## src/rtl/uart_rx_manch_if.sv

```systemverilog
// Ready/valid handshake carrying received words from uart_rx_manch to its consumer.
interface uart_rx_manch_if #(
  parameter int DATA_BITS = 8
);
  logic [DATA_BITS-1:0] rx_data;
  logic                 rx_valid;
  logic                 rx_ready;

  modport master (output rx_data, output rx_valid, input rx_ready);
  modport slave  (input rx_data, input rx_valid, output rx_ready);
endinterface

```

## src/rtl/uart_rx_manch.sv

```systemverilog
// Manchester-coded UART receiver: two samples per bit, coding/stop checks, ready/valid output.
// Optional MANCH_RESYNC_EN: realign sampling on each mid-bit transition of the data bits.
module uart_rx_manch #(
  parameter int DATA_BITS = 8,
  parameter int STOP_BITS = 1,
  parameter int BAUDRATE  = 115200,
  parameter int CLK_FREQ  = 18_750_000
) (
  input  logic            clk,
  input  logic            reset,
  input  logic            rx,
  uart_rx_manch_if.master bus,
  output logic            busy,
  output logic            err_manch,
  output logic            err_frame,
  output logic            err_overrun
);
  localparam int FULLBAUD = CLK_FREQ / BAUDRATE;
  localparam int HALFBAUD = FULLBAUD / 2;
  localparam int QUARTER  = HALFBAUD / 2;

  typedef enum logic [2:0] {IDLE_S, START_S, DATA_S, STOP_S, DONE_S} state_t;

  state_t               state_reg, state_next;
  logic [1:0]           sync_reg;
  logic                 rs;
  logic                 rs_d_reg;
  logic [31:0]          cnt_reg, cnt_next;
  logic [31:0]          lim;
  logic                 sample;
  logic                 half_reg, half_next;
  logic [3:0]           bit_cnt_reg, bit_cnt_next;
  logic                 a_reg, a_next;
  logic [DATA_BITS-1:0] shift_reg, shift_next;
  logic                 manch_flag_reg, manch_flag_next;
  logic                 stop_flag_reg, stop_flag_next;
  logic [DATA_BITS-1:0] rx_data_reg, rx_data_next;
  logic                 rx_valid_reg, rx_valid_next;
  logic                 err_manch_reg, err_manch_next;
  logic                 err_frame_reg, err_frame_next;
  logic                 err_overrun_reg, err_overrun_next;
`ifdef MANCH_RESYNC_EN
  logic                 resynced_reg, resynced_next;
`endif

  assign rs = sync_reg[1];

  // The first start sample sits a quarter bit in; every later one is a half bit apart.
  assign lim    = (state_reg == START_S && !half_reg) ? 32'(QUARTER - 1) : 32'(HALFBAUD - 1);
  assign sample = (cnt_reg == lim);

  always_ff @(posedge clk) begin
    if (reset) begin
      sync_reg        <= 2'b11;
      rs_d_reg        <= 1'b1;
      state_reg       <= IDLE_S;
      cnt_reg         <= '0;
      half_reg        <= 1'b0;
      bit_cnt_reg     <= '0;
      a_reg           <= 1'b0;
      shift_reg       <= '0;
      manch_flag_reg  <= 1'b0;
      stop_flag_reg   <= 1'b0;
      rx_data_reg     <= '0;
      rx_valid_reg    <= 1'b0;
      err_manch_reg   <= 1'b0;
      err_frame_reg   <= 1'b0;
      err_overrun_reg <= 1'b0;
`ifdef MANCH_RESYNC_EN
      resynced_reg    <= 1'b0;
`endif
    end else begin
      sync_reg        <= {sync_reg[0], rx};
      rs_d_reg        <= rs;
      state_reg       <= state_next;
      cnt_reg         <= cnt_next;
      half_reg        <= half_next;
      bit_cnt_reg     <= bit_cnt_next;
      a_reg           <= a_next;
      shift_reg       <= shift_next;
      manch_flag_reg  <= manch_flag_next;
      stop_flag_reg   <= stop_flag_next;
      rx_data_reg     <= rx_data_next;
      rx_valid_reg    <= rx_valid_next;
      err_manch_reg   <= err_manch_next;
      err_frame_reg   <= err_frame_next;
      err_overrun_reg <= err_overrun_next;
`ifdef MANCH_RESYNC_EN
      resynced_reg    <= resynced_next;
`endif
    end
  end

  always_comb begin
    state_next       = state_reg;
    cnt_next         = cnt_reg + 32'd1;
    half_next        = half_reg;
    bit_cnt_next     = bit_cnt_reg;
    a_next           = a_reg;
    shift_next       = shift_reg;
    manch_flag_next  = manch_flag_reg;
    stop_flag_next   = stop_flag_reg;
    rx_data_next     = rx_data_reg;
    rx_valid_next    = rx_valid_reg;
    err_manch_next   = 1'b0;
    err_frame_next   = 1'b0;
    err_overrun_next = 1'b0;
`ifdef MANCH_RESYNC_EN
    resynced_next    = resynced_reg;
`endif

    if (rx_valid_reg && bus.rx_ready) rx_valid_next = 1'b0;

    case (state_reg)
      IDLE_S: begin
        cnt_next     = '0;
        half_next    = 1'b0;
        bit_cnt_next = '0;
        if (rs_d_reg && !rs) state_next = START_S;
      end
      START_S: begin
        if (sample) begin
          cnt_next = '0;
          if (!half_reg) begin
            // A line that is high again at the first centre was only a glitch.
            if (rs) state_next = IDLE_S;
            else    half_next  = 1'b1;
          end else if (!rs) begin
            state_next     = IDLE_S;
            err_frame_next = 1'b1;
          end else begin
            state_next   = DATA_S;
            half_next    = 1'b0;
            bit_cnt_next = '0;
          end
        end
      end
      DATA_S: begin
        if (sample) begin
          cnt_next = '0;
          if (!half_reg) begin
            a_next    = rs;
            half_next = 1'b1;
`ifdef MANCH_RESYNC_EN
            resynced_next = 1'b0;
`endif
          end else begin
            half_next  = 1'b0;
            shift_next = {a_reg, shift_reg[DATA_BITS-1:1]};
            if (a_reg == rs) manch_flag_next = 1'b1;
            if (bit_cnt_reg == 4'(DATA_BITS - 1)) begin
              state_next   = STOP_S;
              bit_cnt_next = '0;
            end else begin
              bit_cnt_next = bit_cnt_reg + 4'd1;
            end
          end
        end
`ifdef MANCH_RESYNC_EN
        // Mid-bit transition near where it is expected: put sample b a quarter bit past it.
        else if (half_reg && !resynced_reg && (rs != rs_d_reg) && cnt_reg <= 32'(2 * QUARTER)) begin
          cnt_next      = 32'(HALFBAUD - QUARTER);
          resynced_next = 1'b1;
        end
`endif
      end
      STOP_S: begin
        if (sample) begin
          cnt_next = '0;
          if (!rs) stop_flag_next = 1'b1;
          if (bit_cnt_reg == 4'(2 * STOP_BITS - 1)) begin
            state_next   = DONE_S;
            bit_cnt_next = '0;
          end else begin
            bit_cnt_next = bit_cnt_reg + 4'd1;
          end
        end
      end
      DONE_S: begin
        state_next = IDLE_S;
        if (stop_flag_reg) begin
          err_frame_next = 1'b1;
        end else if (rx_valid_reg && !bus.rx_ready) begin
          err_overrun_next = 1'b1;
        end else begin
          // Loading here overrides a same-cycle accept, so valid stays up with the new word.
          rx_data_next  = shift_reg;
          rx_valid_next = 1'b1;
        end
        if (manch_flag_reg) err_manch_next = 1'b1;
        manch_flag_next = 1'b0;
        stop_flag_next  = 1'b0;
      end
      default: state_next = IDLE_S;
    endcase
  end

  assign bus.rx_data  = rx_data_reg;
  assign bus.rx_valid = rx_valid_reg;
  assign busy         = (state_reg != IDLE_S);
  assign err_manch    = err_manch_reg;
  assign err_frame    = err_frame_reg;
  assign err_overrun  = err_overrun_reg;
endmodule
```

## src/flat_wrapper.sv

```systemverilog
// flat-port wrapper written by rule: the top's interface ports become plain ports
module uart_rx_manch_flat 
#(
  parameter int DATA_BITS = 8,
  parameter int STOP_BITS = 1,
  parameter int BAUDRATE  = 115200,
  parameter int CLK_FREQ  = 18_750_000
)
  (clk, reset, rx, busy, err_manch, err_frame, err_overrun, bus_rx_data, bus_rx_valid, bus_rx_ready);
  uart_rx_manch_if #(.DATA_BITS(DATA_BITS)) bus_i ();
  input  logic clk;
  input  logic reset;
  input  logic rx;
  output logic busy;
  output logic err_manch;
  output logic err_frame;
  output logic err_overrun;
  output wire logic [$bits(bus_i.rx_data)-1:0] bus_rx_data;
  output wire logic [$bits(bus_i.rx_valid)-1:0] bus_rx_valid;
  input wire logic [$bits(bus_i.rx_ready)-1:0] bus_rx_ready;
  assign bus_rx_data = bus_i.rx_data;
  assign bus_rx_valid = bus_i.rx_valid;
  assign bus_i.rx_ready = bus_rx_ready;
  uart_rx_manch #(.DATA_BITS(DATA_BITS), .STOP_BITS(STOP_BITS), .BAUDRATE(BAUDRATE), .CLK_FREQ(CLK_FREQ)) u_core (.clk(clk), .reset(reset), .rx(rx), .bus(bus_i), .busy(busy), .err_manch(err_manch), .err_frame(err_frame), .err_overrun(err_overrun));
endmodule
```

## config.mk

```make
export PLATFORM = asap7
export DESIGN_NAME = uart_rx_manch_flat
export DESIGN_NICKNAME = d
export VERILOG_FILES = /design/src/rtl/uart_rx_manch_if.sv /design/src/rtl/uart_rx_manch.sv /design/src/flat_wrapper.sv
export SDC_FILE = /design/constraint.sdc
export NUM_CORES = 1
export LEC_CHECK = 0
export ABC_AREA = 1
export BUFFER_PORTS_ARGS = -buffer_cell BUFx2_ASAP7_75t_R
export CORE_MARGIN = 2
export CORE_UTILIZATION = 35
export CORNER = WC
export CTS_CLUSTER_DIAMETER = 25
export DETAILED_ROUTE_END_ITERATION = 16
export HOLD_SLACK_MARGIN = 5.0
export SETUP_SLACK_MARGIN = 15.0
export SYNTH_ARGS = -nofsm -noshare
export SYNTH_HDL_FRONTEND = slang
export SYNTH_SLANG_ARGS = --single-unit
```

## constraint.sdc

```tcl
# times in ps, capacitances in fF
create_clock -name clk -period 980 [get_ports clk]
set_clock_uncertainty 10 [all_clocks]
set_input_delay 196 -clock clk [delete_from_list [all_inputs] [get_ports clk]]
set_output_delay 196 -clock clk [all_outputs]
set_load 10 [all_outputs]
```

# == Word level (Yosys, flattened, before mapping) ==
# Cells that the tools add are included.
# totals
regBits,66
input_bits,4
out_inout_bits,13
elab_cells,110
# classes
addsub,2
eq_ne,20
muxes,45
bitwise,4
n_reduce_logical,24
# ops
cell,count
$pmux W32 S2,1
$add A32 B1 Y32 const B,1
$eq A32 B32 Y1,1
$mux W32,1
$mux W4,8
$mux W3,9
$ne A2 B1 Y1 const B,10
$mux W1,18
$pmux W4 S4,1
$reduce_and A3 Y1,5
$pmux W3 S4,1
$reduce_and A8 Y1,1
$mux W7,1
$reduce_and A7 Y1,1
$eq A3 B2 Y1 const B,2
$pmux W1 S2,3
$reduce_bool A3 Y1,2
$reduce_or A3 Y1,2
$add A4 B1 Y4 const B,1
$eq A4 B1 Y1 const B,1
$eq A4 B3 Y1 const B,1
$logic_and A1 B1 Y1,4
$not A1 Y1,4
$reduce_and A4 Y1,1
other kinds (12),15

# == Logic depth before layout (Yosys ltp) ==
# Gate-level depths: netlist (run 1).
# depth
word_depth,6
depth_mapped,12
mapped_depth_nobuf,10

# == Worst setup path after synthesis (run 1) ==
# Ideal clock, no wire load.
# synth_timing
path_type,register -> output
start,register u_core.state_reg[0]
end,output port busy
arrival_time_ps,285.2
required_time_ps,774.0
path_slack_ps,488.8
stages_incl_launch_ff,4
cell_sequence,DFFHQNx1 > NAND2x2 > NOR2x1 > INVx1
# synth_via
elab_chain_len,1
# synth_lines
element,line_no,rtl
"start, declared",uart_rx_manch.sv:24,"state_t state_reg, state_next;"
"start signal, assigned",uart_rx_manch.sv:75,state_reg <= state_next;
$reduce_bool A3 Y1,uart_rx_manch.sv:200,assign busy = (state_reg != IDLE_S);
"end, declared",flat_wrapper.sv:14,output logic busy;
# No other way between the ends.

# == Worst setup path in the final report (run 1) ==
# layout_timing
start,register u_core.state_reg[2]
end,register u_core.cnt_reg[28]
# layout_via
elab_chain_len,6
elab_cells_between_ends,10
# layout_lines
element,line_no,rtl
$eq A3 B1 Y1,"uart_rx_manch.sv:49, uart_rx_manch.sv:114",
$logic_and A1 B1 Y1,uart_rx_manch.sv:49,assign lim = (state_reg == START_S && !half_reg) ? 32'(QUARTER - 1) : 32'(HALFBAUD - 1);
$mux W7,uart_rx_manch.sv:49,
$eq A32 B32 Y1,uart_rx_manch.sv:50,assign sample = (cnt_reg == lim);
$mux W32,"uart_rx_manch.sv:122, uart_rx_manch.sv:139, uart_rx_manch.sv:168",
$pmux W32 S2 (*),uart_rx_manch.sv:114,case (state_reg)
"end signal, assigned",uart_rx_manch.sv:76,cnt_reg <= cnt_next;
"end, declared",uart_rx_manch.sv:28,"logic [31:0] cnt_reg, cnt_next;"
# Mark *: on every way between the ends. The rest lies on a longest branch, timed or not.
# A chain may end at the register's enable or synchronous reset.

==> results.tsv, run 1 <==
stage	metric	value	unit
floorplanning	initial_core_util	35.8	%
sta	tightest_slew	232	ps
min_path	holdCritPathClass	reg2reg	
yosys	yosysTopAreaCell	DFFHQNx1	
clock_network	clockBufferDepth	2	
drt	m3_length	420	um
global_route	grt_pass1_vias	3303	
yosys	yosys.area_share.simple	43.1	%
critical_path	path_cells	INVx5, NOR2x2, NAND3x2, NAND2x2, NAND2x1, NOR2x2, AOI21x1, BUFx2, INVx3, NOR2x1, OA21x2	
critical_path	r2r-start	u_core.state_reg[2]	
yosys	synth.ff_latch_count	66	
floorplanning	die_h	16.9	um
critical_path	critPathLaunch	u_core.state_reg[2]	
yosys	synth.net_count	486	
sta	rsz0062_at_grt	false	
sta	finalSetupViolCount	0	
sta	slew_viol_final	0	
drt	drt_iter0_drc	48	
floorplanning	io_pins	17	
sta	max_freq	1.59	GHz
clock_network	cts_buffers	9	
clock_network	htreeDepth	3	
finish	antenna_cells	0	
drt	num_vias	3473	
drt	drc_errors	0	
clock_network	cts_setup_buffers	0	
clock_network	insertion_delay	93	ps
finish	nFillCells	797	
yosys	synth_adder_area_share	0	%
yosys	synthCells	482	
yosys	ys_types	33	
yosys	synth_xor_area_share	0.823	%
critical_path	reg2reg_slack	352	ps
power_and_ir_drop	p_sw	0.0773	mW
sta	fin_crit_sh	64.1	%
yosys	synthArstFlopShare	0	%
global_route	grt_first_pass_wirelength	1.51	mm
sta	relSlewSlack	27.4	%
finish	stdcell_area	62.2	sq um
clock_network	cts.repair.resized	0	
power_and_ir_drop	power	0.204	mW
placement	gp_congestion	0.523	
critical_path	startpoint_type	flip-flop	
clock_network	ctsHoldBuffers	0	
power_and_ir_drop	p_int	0.126	mW
placement	placed_area	60.2	sq um
drt	m4_length	58	um
sta	fin_hold_ws	58.2	ps
outcome	status	finished clean	
finish	area_growth	6.46	%
yosys	synth_warnings	1	
finish	multi_input_area	33.3	sq um
power_and_ir_drop	vdd_drop_max	0.000893	V
clock_network	clk_pin_slew_worst_paths	34	ps
critical_path	crit_fanout	17	
yosys	netlist_top_cells_count	80 x NAND2x1, 69 x INVx1, 66 x DFFHQNx1	
flow_run	drv_cap	0	
power_and_ir_drop	leakage	755	nW
drt	post_drt_wl_per_cell	1.48	um
finish	largest_reg_flops	32	
power_and_ir_drop	p_seq_share	37.9	%
finish	fin_cells	589	
clock_network	cts_tree	built	
critical_path	critical_path.endpoint	u_core.cnt_reg[28]	
drt	wl_m2	378	um
placement	pre_cts_ws	348	ps
placement	hpwl	681	um
power_and_ir_drop	power_frac_comb	36.5	%
yosys	synth.most_common_cell	NAND2x1	
floorplanning	num_rows	47	
sta	timing.final.ws_setup	352	ps
finish	fin_nets	494	
finish	drive_gt1_share	22.0	%
critical_path	worstReg2RegEnd	u_core.cnt_reg[28]	
critical_path	cp.arrival	691	ps
placement	io_buffers	16	
yosys	synth_comb_area_leader	simple AND/OR/NAND/NOR gates	
critical_path	crit_type	reg2reg	
yosys	synth.top_cell.area_share	32.9	%
critical_path	crit_slowest_cell	DFFHQNx1	
critical_path	path_common_cell	NOR2x2	
clock_network	cts_sinks	66	
sta	finalCriticalPeriod	628	ps
critical_path	worst_r2r_path_depth	11	
sta	fin_tns_setup	0	ps
placement	dp.cells	573	
drt	avgViaCountPerCell	5.90	
floorplanning	die-area	286	sq um
global_route	grt_usage	4.02	%
drt	dr.pass1.iters	2	
yosys	synthesis.area	58.5	sq um
floorplanning	fp.coreArea	163	sq um
drt	wirelength	874	um
yosys	avgSynthCellArea	0.121	sq um
power_and_ir_drop	powerDensity	3280	mW/mm^2
yosys	synth-main-ff-cell	DFFHQNx1	
yosys	synth_compound_gate_area_share	13.1	%
sta	hold_viol_final	0	
power_and_ir_drop	clkPwrFrac	25.6	%
finish	seqCellArea	19.2	sq um
global_route	grt_overflow	0	
power_and_ir_drop	switching_share	37.9	%
floorplanning	die_w	16.9	um
critical_path	worst_setup_path_end_kind	flip-flop	
drt	antenna_left	0	
global_route	grt_max_degree	18	
finish	final_util	38.2	%
yosys	synth.area.top_cells	DFFHQNx1 33%, NAND2x1 12%, NOR2x1 7.8%, AND3x1 5.8%, INVx1 5.2%	
critical_path	critPathMaxStageDelay	150	ps
critical_path	worst-endpoint-required	1043	ps
clock_network	cts_root_buf	BUFx4	
yosys	seq_area_frac_synth	32.9	%
-- layer usage --
metal	part of all wire [%]	global-route usage (%)
M5	1.8	1.06
M6	0	0
M3	48	7.77
M4	6.6	1.51
M2	43	9.18
M7	0	0
-- layout make-up --
class / instances / area share, %
inverters: 77 / 5.74
clock inverters: 2 / 0.234
repair buffers: 18 / 2.11
clock buffers: 14 / 3.07
multi-input cells: 318 / 53.5
well taps: 94 / 4.40
flip-flops and latches: 66 / 30.9
-- cell families after synthesis --
kind of cell           count (synthesis)
AND/OR/NAND/NOR                      246
XOR/XNOR                               3
flip-flops                            66
buffers and inverters                 98
AO/OA/AOI/OAI                         69
-- layout by cell type, fill, tap and decap left out --
cell type  instances
INVx5              1
NOR3x1             6
AND4x1             3
INVx2              5
INVx3              3
OA211x2            8
INVx1             69
NOR2x2            10
AND2x4             1
NAND2x1           80
BUFx2             18
BUFx10             1
AND3x1            39
AOI21x1           20
OR2x2              6
INVx4              1
OAI21x1           23
AO32x1             1
AND2x2            21
OR4x1              1
NAND2x2            7
DFFHQNx1          66
BUFx4              9
OA21x2             6
AO21x1            11
BUFx24             1
NOR3x2             1
NOR2x1            52
XNOR2x2            1
NAND3x1           15
XOR2x2             2
NAND3x2            4
BUFx4f             3
-- how the worst min path moves through the flow --
stage | from | cells past startpoint | end | slack, ps
after floorplan | u_core.sync_reg[0] | 1 | u_core.sync_reg[1] | 57
after global placement | u_core.sync_reg[0] | 1 | u_core.sync_reg[1] | 61
after detailed placement | u_core.sync_reg[0] | 1 | u_core.sync_reg[1] | 58
after CTS | u_core.sync_reg[0] | 1 | u_core.sync_reg[1] | 58
after global routing | u_core.sync_reg[0] | 1 | u_core.sync_reg[1] | 61
final | u_core.sync_reg[0] | 1 | u_core.sync_reg[1] | 58
-- power groups by stage --
stage               combinational, mW  clock [mW]  sequential [mW]
finish                         0.0745      0.0522           0.0774
global route                   0.0791      0.0555           0.0778
CTS                            0.0755      0.0534           0.0775
detailed placement             0.0753           0           0.0801
global placement               0.0749           0           0.0800
floorplan                      0.0733           0           0.0778
-- critical path, delay by kind of cell, from the launching register on --
kind            cells  cell delay [ps]
compound gates      2              107
buf+inv             3              176
flops               1              150
simple gates        6              156
No activity file was read; power rests on OpenSTA's default activity.
==> inputs of run 2 (changes only) <==
- clock period: 980 -> 600 ps (I/O delays scaled with it)
==> results.tsv, run 2 (same netlist as run 1, synthesis figures left out) <==
stage	metric	value	unit	change
critical_path	critPathLaunch	u_core.state_reg[1]		
sta	rsz0062_at_grt	false		
finish	multi_input_area	33.3	sq um	unchanged
clock_network	ctsHoldBuffers	0		unchanged
outcome	status	finished clean		
drt	dr.pass1.iters	4		+2
finish	area_growth	7.81	%	
drt	wirelength	874	um	unchanged
sta	fin_crit_sh	89.9	%	
placement	hpwl	691	um	+1.4%
floorplanning	die_w	16.9	um	unchanged
clock_network	cts_root_buf	BUFx4		
drt	post_drt_wl_per_cell	1.47	um	-0.67%
drt	drc_errors	0		unchanged
power_and_ir_drop	leakage	771	nW	+2.1%
floorplanning	io_pins	17		unchanged
clock_network	cts_tree	built		
floorplanning	num_rows	47		unchanged
sta	slew_viol_final	0		unchanged
clock_network	htreeDepth	3		unchanged
finish	nFillCells	803		+0.75%
global_route	grt_max_degree	22		+4
global_route	grt_overflow	0		unchanged
floorplanning	fp.coreArea	163	sq um	unchanged
sta	finalCriticalPeriod	540	ps	
finish	final_cell_mix	80 x NAND2x1, 69 x INVx1, 66 x DFFHQNx1		
global_route	grt_pass1_vias	3294		-0.27%
finish	drive_gt1_share	22.6	%	+0.63 points
clock_network	insertion_delay	93	ps	about the same
drt	avgViaCountPerCell	5.83		-1.0%
clock_network	clk_pin_slew_worst_paths	38	ps	+4 ps
critical_path	worst-endpoint-required	470	ps	-573 ps
floorplanning	die_h	16.9	um	unchanged
clock_network	cts_sinks	66		unchanged
critical_path	crit_fanout	6		-11
finish	antenna_cells	0		unchanged
finish	seqCellArea	19.2	sq um	unchanged
power_and_ir_drop	powerDensity	5440	mW/mm^2	+66%
clock_network	cts_buffers	9		unchanged
floorplanning	initial_core_util	35.8	%	unchanged
flow_run	drv_cap	0		unchanged
critical_path	r2r-start	u_core.state_reg[0]		
placement	gp_congestion	0.521		-0.42%
sta	fin_hold_ws	47.2	ps	-11.0 ps
placement	io_buffers	16		unchanged
min_path	min_from	reset		
sta	finalSetupViolCount	0		unchanged
min_path	holdCritPathClass	in2reg		
sta	tightest_slew	151	ps	-81.7 ps
critical_path	cp.arrival	410	ps	-281 ps
global_route	grt_first_pass_wirelength	1.49	mm	-0.86%
clock_network	cts_setup_buffers	0		unchanged
critical_path	crit_type	reg2out		
clock_network	clockBufferDepth	2		unchanged
finish	fin_nets	498		+0.81%
sta	relSlewSlack	53.0	%	+26 points
finish	final_common_cell	NAND2x1		
finish	largest_reg_flops	32		unchanged
clock_network	cts.repair.resized	0		unchanged
sta	fin_tns_setup	0	ps	unchanged
floorplanning	die-area	286	sq um	unchanged
critical_path	worst_setup_path_end_kind	output port		
drt	antenna_left	0		unchanged
critical_path	startpoint_type	flip-flop		
global_route	grt_usage	4.00	%	-0.020 points
drt	num_vias	3460		-0.37%
sta	max_freq	1.85	GHz	
drt	drt_iter0_drc	54		+13%
sta	hold_viol_final	0		unchanged
power_and_ir_drop	power	0.343	mW	+68%
power_and_ir_drop	vdd_drop_max	0.00191	V	+110%
-- run 2: cell types whose count changed in the layout (fill, tap and decap cells not counted), sizes merged --
cell and delta:
BUF +1, CKINVDC +1, INV +2
-- run 2: metal layers --
layer | vias up | wire, um | GRT usage (%)
M1 | 1522 | - | -
M4 | 14 | 48 | 1.51
M3 | 87 | 419 | 7.64
M6 | 0 | 0 | 0
M2 | 1837 | 392 | 9.22
M5 | 0 | 13 | 1.06
M7 | - | 0 | 0
-- run 2: power by group --
group / internal (mW) / total, mW / switching [mW]
clock: 0.0510 / 0.0932 / 0.0421
sequential: 0.114 / 0.126 / 0.0113
combinational: 0.0450 / 0.124 / 0.0780
-- run 2: area by class of cell --
cell class	count	area share [%]
clock inverters	5	1.06
clock buffers	11	2.85
inverters	77	5.67
multi-input cells	318	52.8
repair buffers	22	2.68
flip-flops and latches	66	30.5
well taps	94	4.35
-- run 2: through the flow --
step           setup WS, ps  util (%)  cell area [sq um]  std cells
2_1_floorplan           143         -               58.5        482
4_1_cts                57.3      38.6               63.0        593
5_1_grt                39.1      38.6               63.0        593
3_5_place_dp           71.6      37.1               60.6        577
3_3_place_gp           76.2      37.1               60.6        577
6_report               60.5      38.6               63.0        593
-- run 2: worst paths after layout --
| check | depth (start not counted) | end | slack, ps |
|---|---|---|---|
| min reg2reg | 1 | u_core.sync_reg[1] | 61 |
| max | 4 | busy | 60 |
| max reg2reg | 10 | u_core.cnt_reg[25] | 63 |
| min | 2 | u_core.state_reg[0] | 47 |
-- run 2: critical path, cell delays in order (launching register included) --
cell      delay [ps]
DFFHQNx1         138
NAND2x2           53
NOR2x1            43
INVx1             20
BUFx2             59
==> inputs of run 3 (changes only) <==
- ABC_AREA: 1 -> 0
- CORE_MARGIN: 2 -> unset
- RECOVER_POWER: unset -> 25
==> results.tsv, run 3 <==
stage	metric	value	unit	change
yosys	synth.net_count	375		-23%
floorplanning	io_pins	17		unchanged
floorplanning	num_rows	42		-11%
clock_network	clk_pin_slew_worst_paths	36	ps	about the same
sta	hold_viol_final	0		unchanged
finish	antenna_cells	0		unchanged
drt	antenna_left	0		unchanged
finish	stdcell_area	50.6	sq um	-20%
drt	m3_length	346	um	-17%
clock_network	cts_setup_buffers	0		unchanged
power_and_ir_drop	power	0.267	mW	-22%
drt	wl_m2	314	um	-20%
critical_path	path_cells	OR5x1, OR4x1, OR3x1, OR3x1, XOR2x2, AND2x2		
drt	dr.pass1.iters	4		unchanged
clock_network	insertion_delay	93	ps	about the same
drt	post_drt_wl_per_cell	1.57	um	+6.6%
power_and_ir_drop	vdd_drop_max	0.00152	V	-20%
min_path	holdCritPathClass	in2reg		
yosys	synth.most_common_cell	DFFHQNx1		
finish	largest_reg_flops	32		unchanged
yosys	synth.area.top_cells	DFFHQNx1 41%, NAND2x1 7.9%, AND3x1 5.8%, OA211x2 5.2%, BUFx2 4.8%		
finish	seqCellArea	19.2	sq um	unchanged
drt	dr.max_layer_used	M5		
finish	nFillCells	628		-22%
global_route	grt_first_pass_wirelength	1.23	mm	-18%
finish	area_growth	8.10	%	
power_and_ir_drop	leakage	664	nW	-14%
min_path	hold_path_depth	2		unchanged
clock_network	cts_sinks	66		unchanged
clock_network	htreeDepth	3		unchanged
critical_path	worst-endpoint-required	664	ps	+194 ps
floorplanning	die_h	13.6	um	-20%
sta	fin_tns_setup	0	ps	unchanged
global_route	grt_usage	5.22	%	+1.2 points
clock_network	cts.repair.resized	0		unchanged
sta	relSlewSlack	37.9	%	-15 points
yosys	synthesis.area	46.8	sq um	-20%
sta	fin_hold_ws	49.3	ps	+2.09 ps
outcome	status	finished clean		
sta	slew_viol_final	0		unchanged
sta	fin_crit_sh	90.6	%	+0.65 points
critical_path	path_common_cell	OR3x1		
finish	drive_gt1_share	28.2	%	+5.5 points
critical_path	worstReg2RegEnd	u_core.cnt_reg[31]		
yosys	ys_types	28		-15%
critical_path	crit_family	simple AND/OR/NAND/NOR gates		
sta	finalSetupViolCount	0		unchanged
placement	pre_cts_ws	62.5	ps	-9.17 ps
sta	finalCriticalPeriod	543	ps	+3.88 ps
placement	io_buffers	16		unchanged
yosys	synth.ff_latch_count	66		unchanged
sta	rsz0062_at_grt	false		
finish	multi_input_area	22.9	sq um	-31%
yosys	synthArstFlopShare	0	%	unchanged
global_route	grt_overflow	0		unchanged
drt	m4_length	45	um	-6.3%
min_path	hold_end	u_core.sync_reg[0]		
critical_path	r2r-start	u_core.cnt_reg[4]		
global_route	grt_max_degree	21		-4.5%
floorplanning	die-area	184	sq um	-36%
clock_network	cts_buffers	9		unchanged
drt	drt_iter0_drc	83		+54%
yosys	synth-main-ff-cell	DFFHQNx1		
floorplanning	fp.coreArea	130	sq um	-20%
yosys	yosysTopAreaCell	DFFHQNx1		
min_path	min_from	rx		
critical_path	worst_r2r_path_depth	6		-4
critical_path	crit_type	reg2reg		
critical_path	critical_path_buf_inv_count	0		-2
finish	final_cell_mix	66 x DFFHQNx1, 42 x NAND2x1, 37 x INVx1		
clock_network	ctsHoldBuffers	0		unchanged
floorplanning	die_w	13.6	um	-20%
critical_path	reg2reg_slack	57	ps	-7 ps
drt	wirelength	723	um	-17%
sta	tightest_slew	199	ps	+48.1 ps
drt	avgViaCountPerCell	6.41		+9.8%
drt	num_vias	2947		-15%
critical_path	crit_slowest_cell	DFFHQNx1		
placement	hpwl	509	um	-26%
yosys	synth.top_cell.area_share	41.1	%	+8.2 points
sta	max_freq	1.84	GHz	-0.71%
sta	timing.final.ws_setup	56.6	ps	-3.88 ps
yosys	netlist_top_cells_count	66 x DFFHQNx1, 42 x NAND2x1, 37 x INVx1		
yosys	avgSynthCellArea	0.126	sq um	+4.0%
yosys	synth_warnings	1		unchanged
clock_network	cts_tree	built		
drt	drc_errors	0		unchanged
finish	final_common_cell	DFFHQNx1		
yosys	seq_area_frac_synth	41.1	%	+8.2 points
critical_path	critPathMaxStageDelay	105	ps	-33 ps
clock_network	cts_root_buf	BUFx4		
finish	fin_nets	375		-25%
critical_path	worst_setup_path_end_kind	flip-flop		
global_route	grt_pass1_vias	2832		-14%
placement	placed_area	48.1	sq um	-20%
power_and_ir_drop	powerDensity	5280	mW/mm^2	-2.8%
flow_run	drv_cap	0		unchanged
placement	gp_congestion	0.504		-3.2%
finish	fin_cells	460		-22%
critical_path	cp.arrival	608	ps	+198 ps
clock_network	clockBufferDepth	2		unchanged
critical_path	crit_fanout	11		+5
placement	dp.cells	444		-23%
floorplanning	initial_core_util	35.9	%	about the same
finish	final_util	38.8	%	+0.13 points
critical_path	startpoint_type	flip-flop		
yosys	synthCells	371		-23%
==> run 3: cell count changes in the layout (fill, tap and decap cells not counted), moves of 13 or more <==
cell,before,now
INVx1,69,37
NAND2x1,80,42
AOI21x1,20,4
OR3x1,0,21
NOR2x1,52,11
OR2x2,6,19
NAND3x1,15,1
OAI21x1,23,7
OA211x2,8,21
==> run 3: how the worst max path moves through the flow <==
stage,end,depth (start not counted),from,slack [ps]
3_3_place_gp,u_core.cnt_reg[31],6,u_core.cnt_reg[4],71
5_1_grt,u_core.cnt_reg[31],6,u_core.cnt_reg[4],42
4_1_cts,u_core.cnt_reg[31],6,u_core.cnt_reg[4],59
3_5_place_dp,u_core.cnt_reg[31],6,u_core.cnt_reg[4],62
2_1_floorplan,u_core.cnt_reg[31],7,u_core.cnt_reg[6],74
6_report,u_core.cnt_reg[31],6,u_core.cnt_reg[4],57
==> run 3: layer usage <==
metal	vias up	global-route usage [%]
M1	1255	-
M2	1584	11.5
M3	92	9.99
M4	16	2.40
M5	0	1.75
M6	0	0
M7	-	0
==> run 3: cell type report <==
cell class                 count  area share (%)
tap                           84            4.84
multi-input combinational    230            45.2
timing repair buffer          27            3.89
clock inverter                 4           0.836
clock buffer                  12            3.95
sequential                    66            38.1
inverter                      37            3.20
==> run 3: kinds of logic (layout without fill, tap and decap cells) <==
| group | Yosys count | count (layout) | synth area share [%] |
|---|---|---|---|
| AND/OR/NAND/NOR | 169 | 169 | 33.1 |
| buffers and inverters | 75 | 80 | 9.98 |
| flip-flops | 66 | 66 | 41.1 |
| AO/OA/AOI/OAI | 53 | 53 | 13.0 |
| XOR/XNOR | 8 | 8 | 2.74 |
==> run 3: where the power goes <==
group          leakage [nW]  internal (mW)  total (mW)  switching, mW
Sequential              169          0.108       0.113        0.00424
Clock                  46.3         0.0563      0.0978         0.0415
Combinational           449         0.0227      0.0568         0.0336
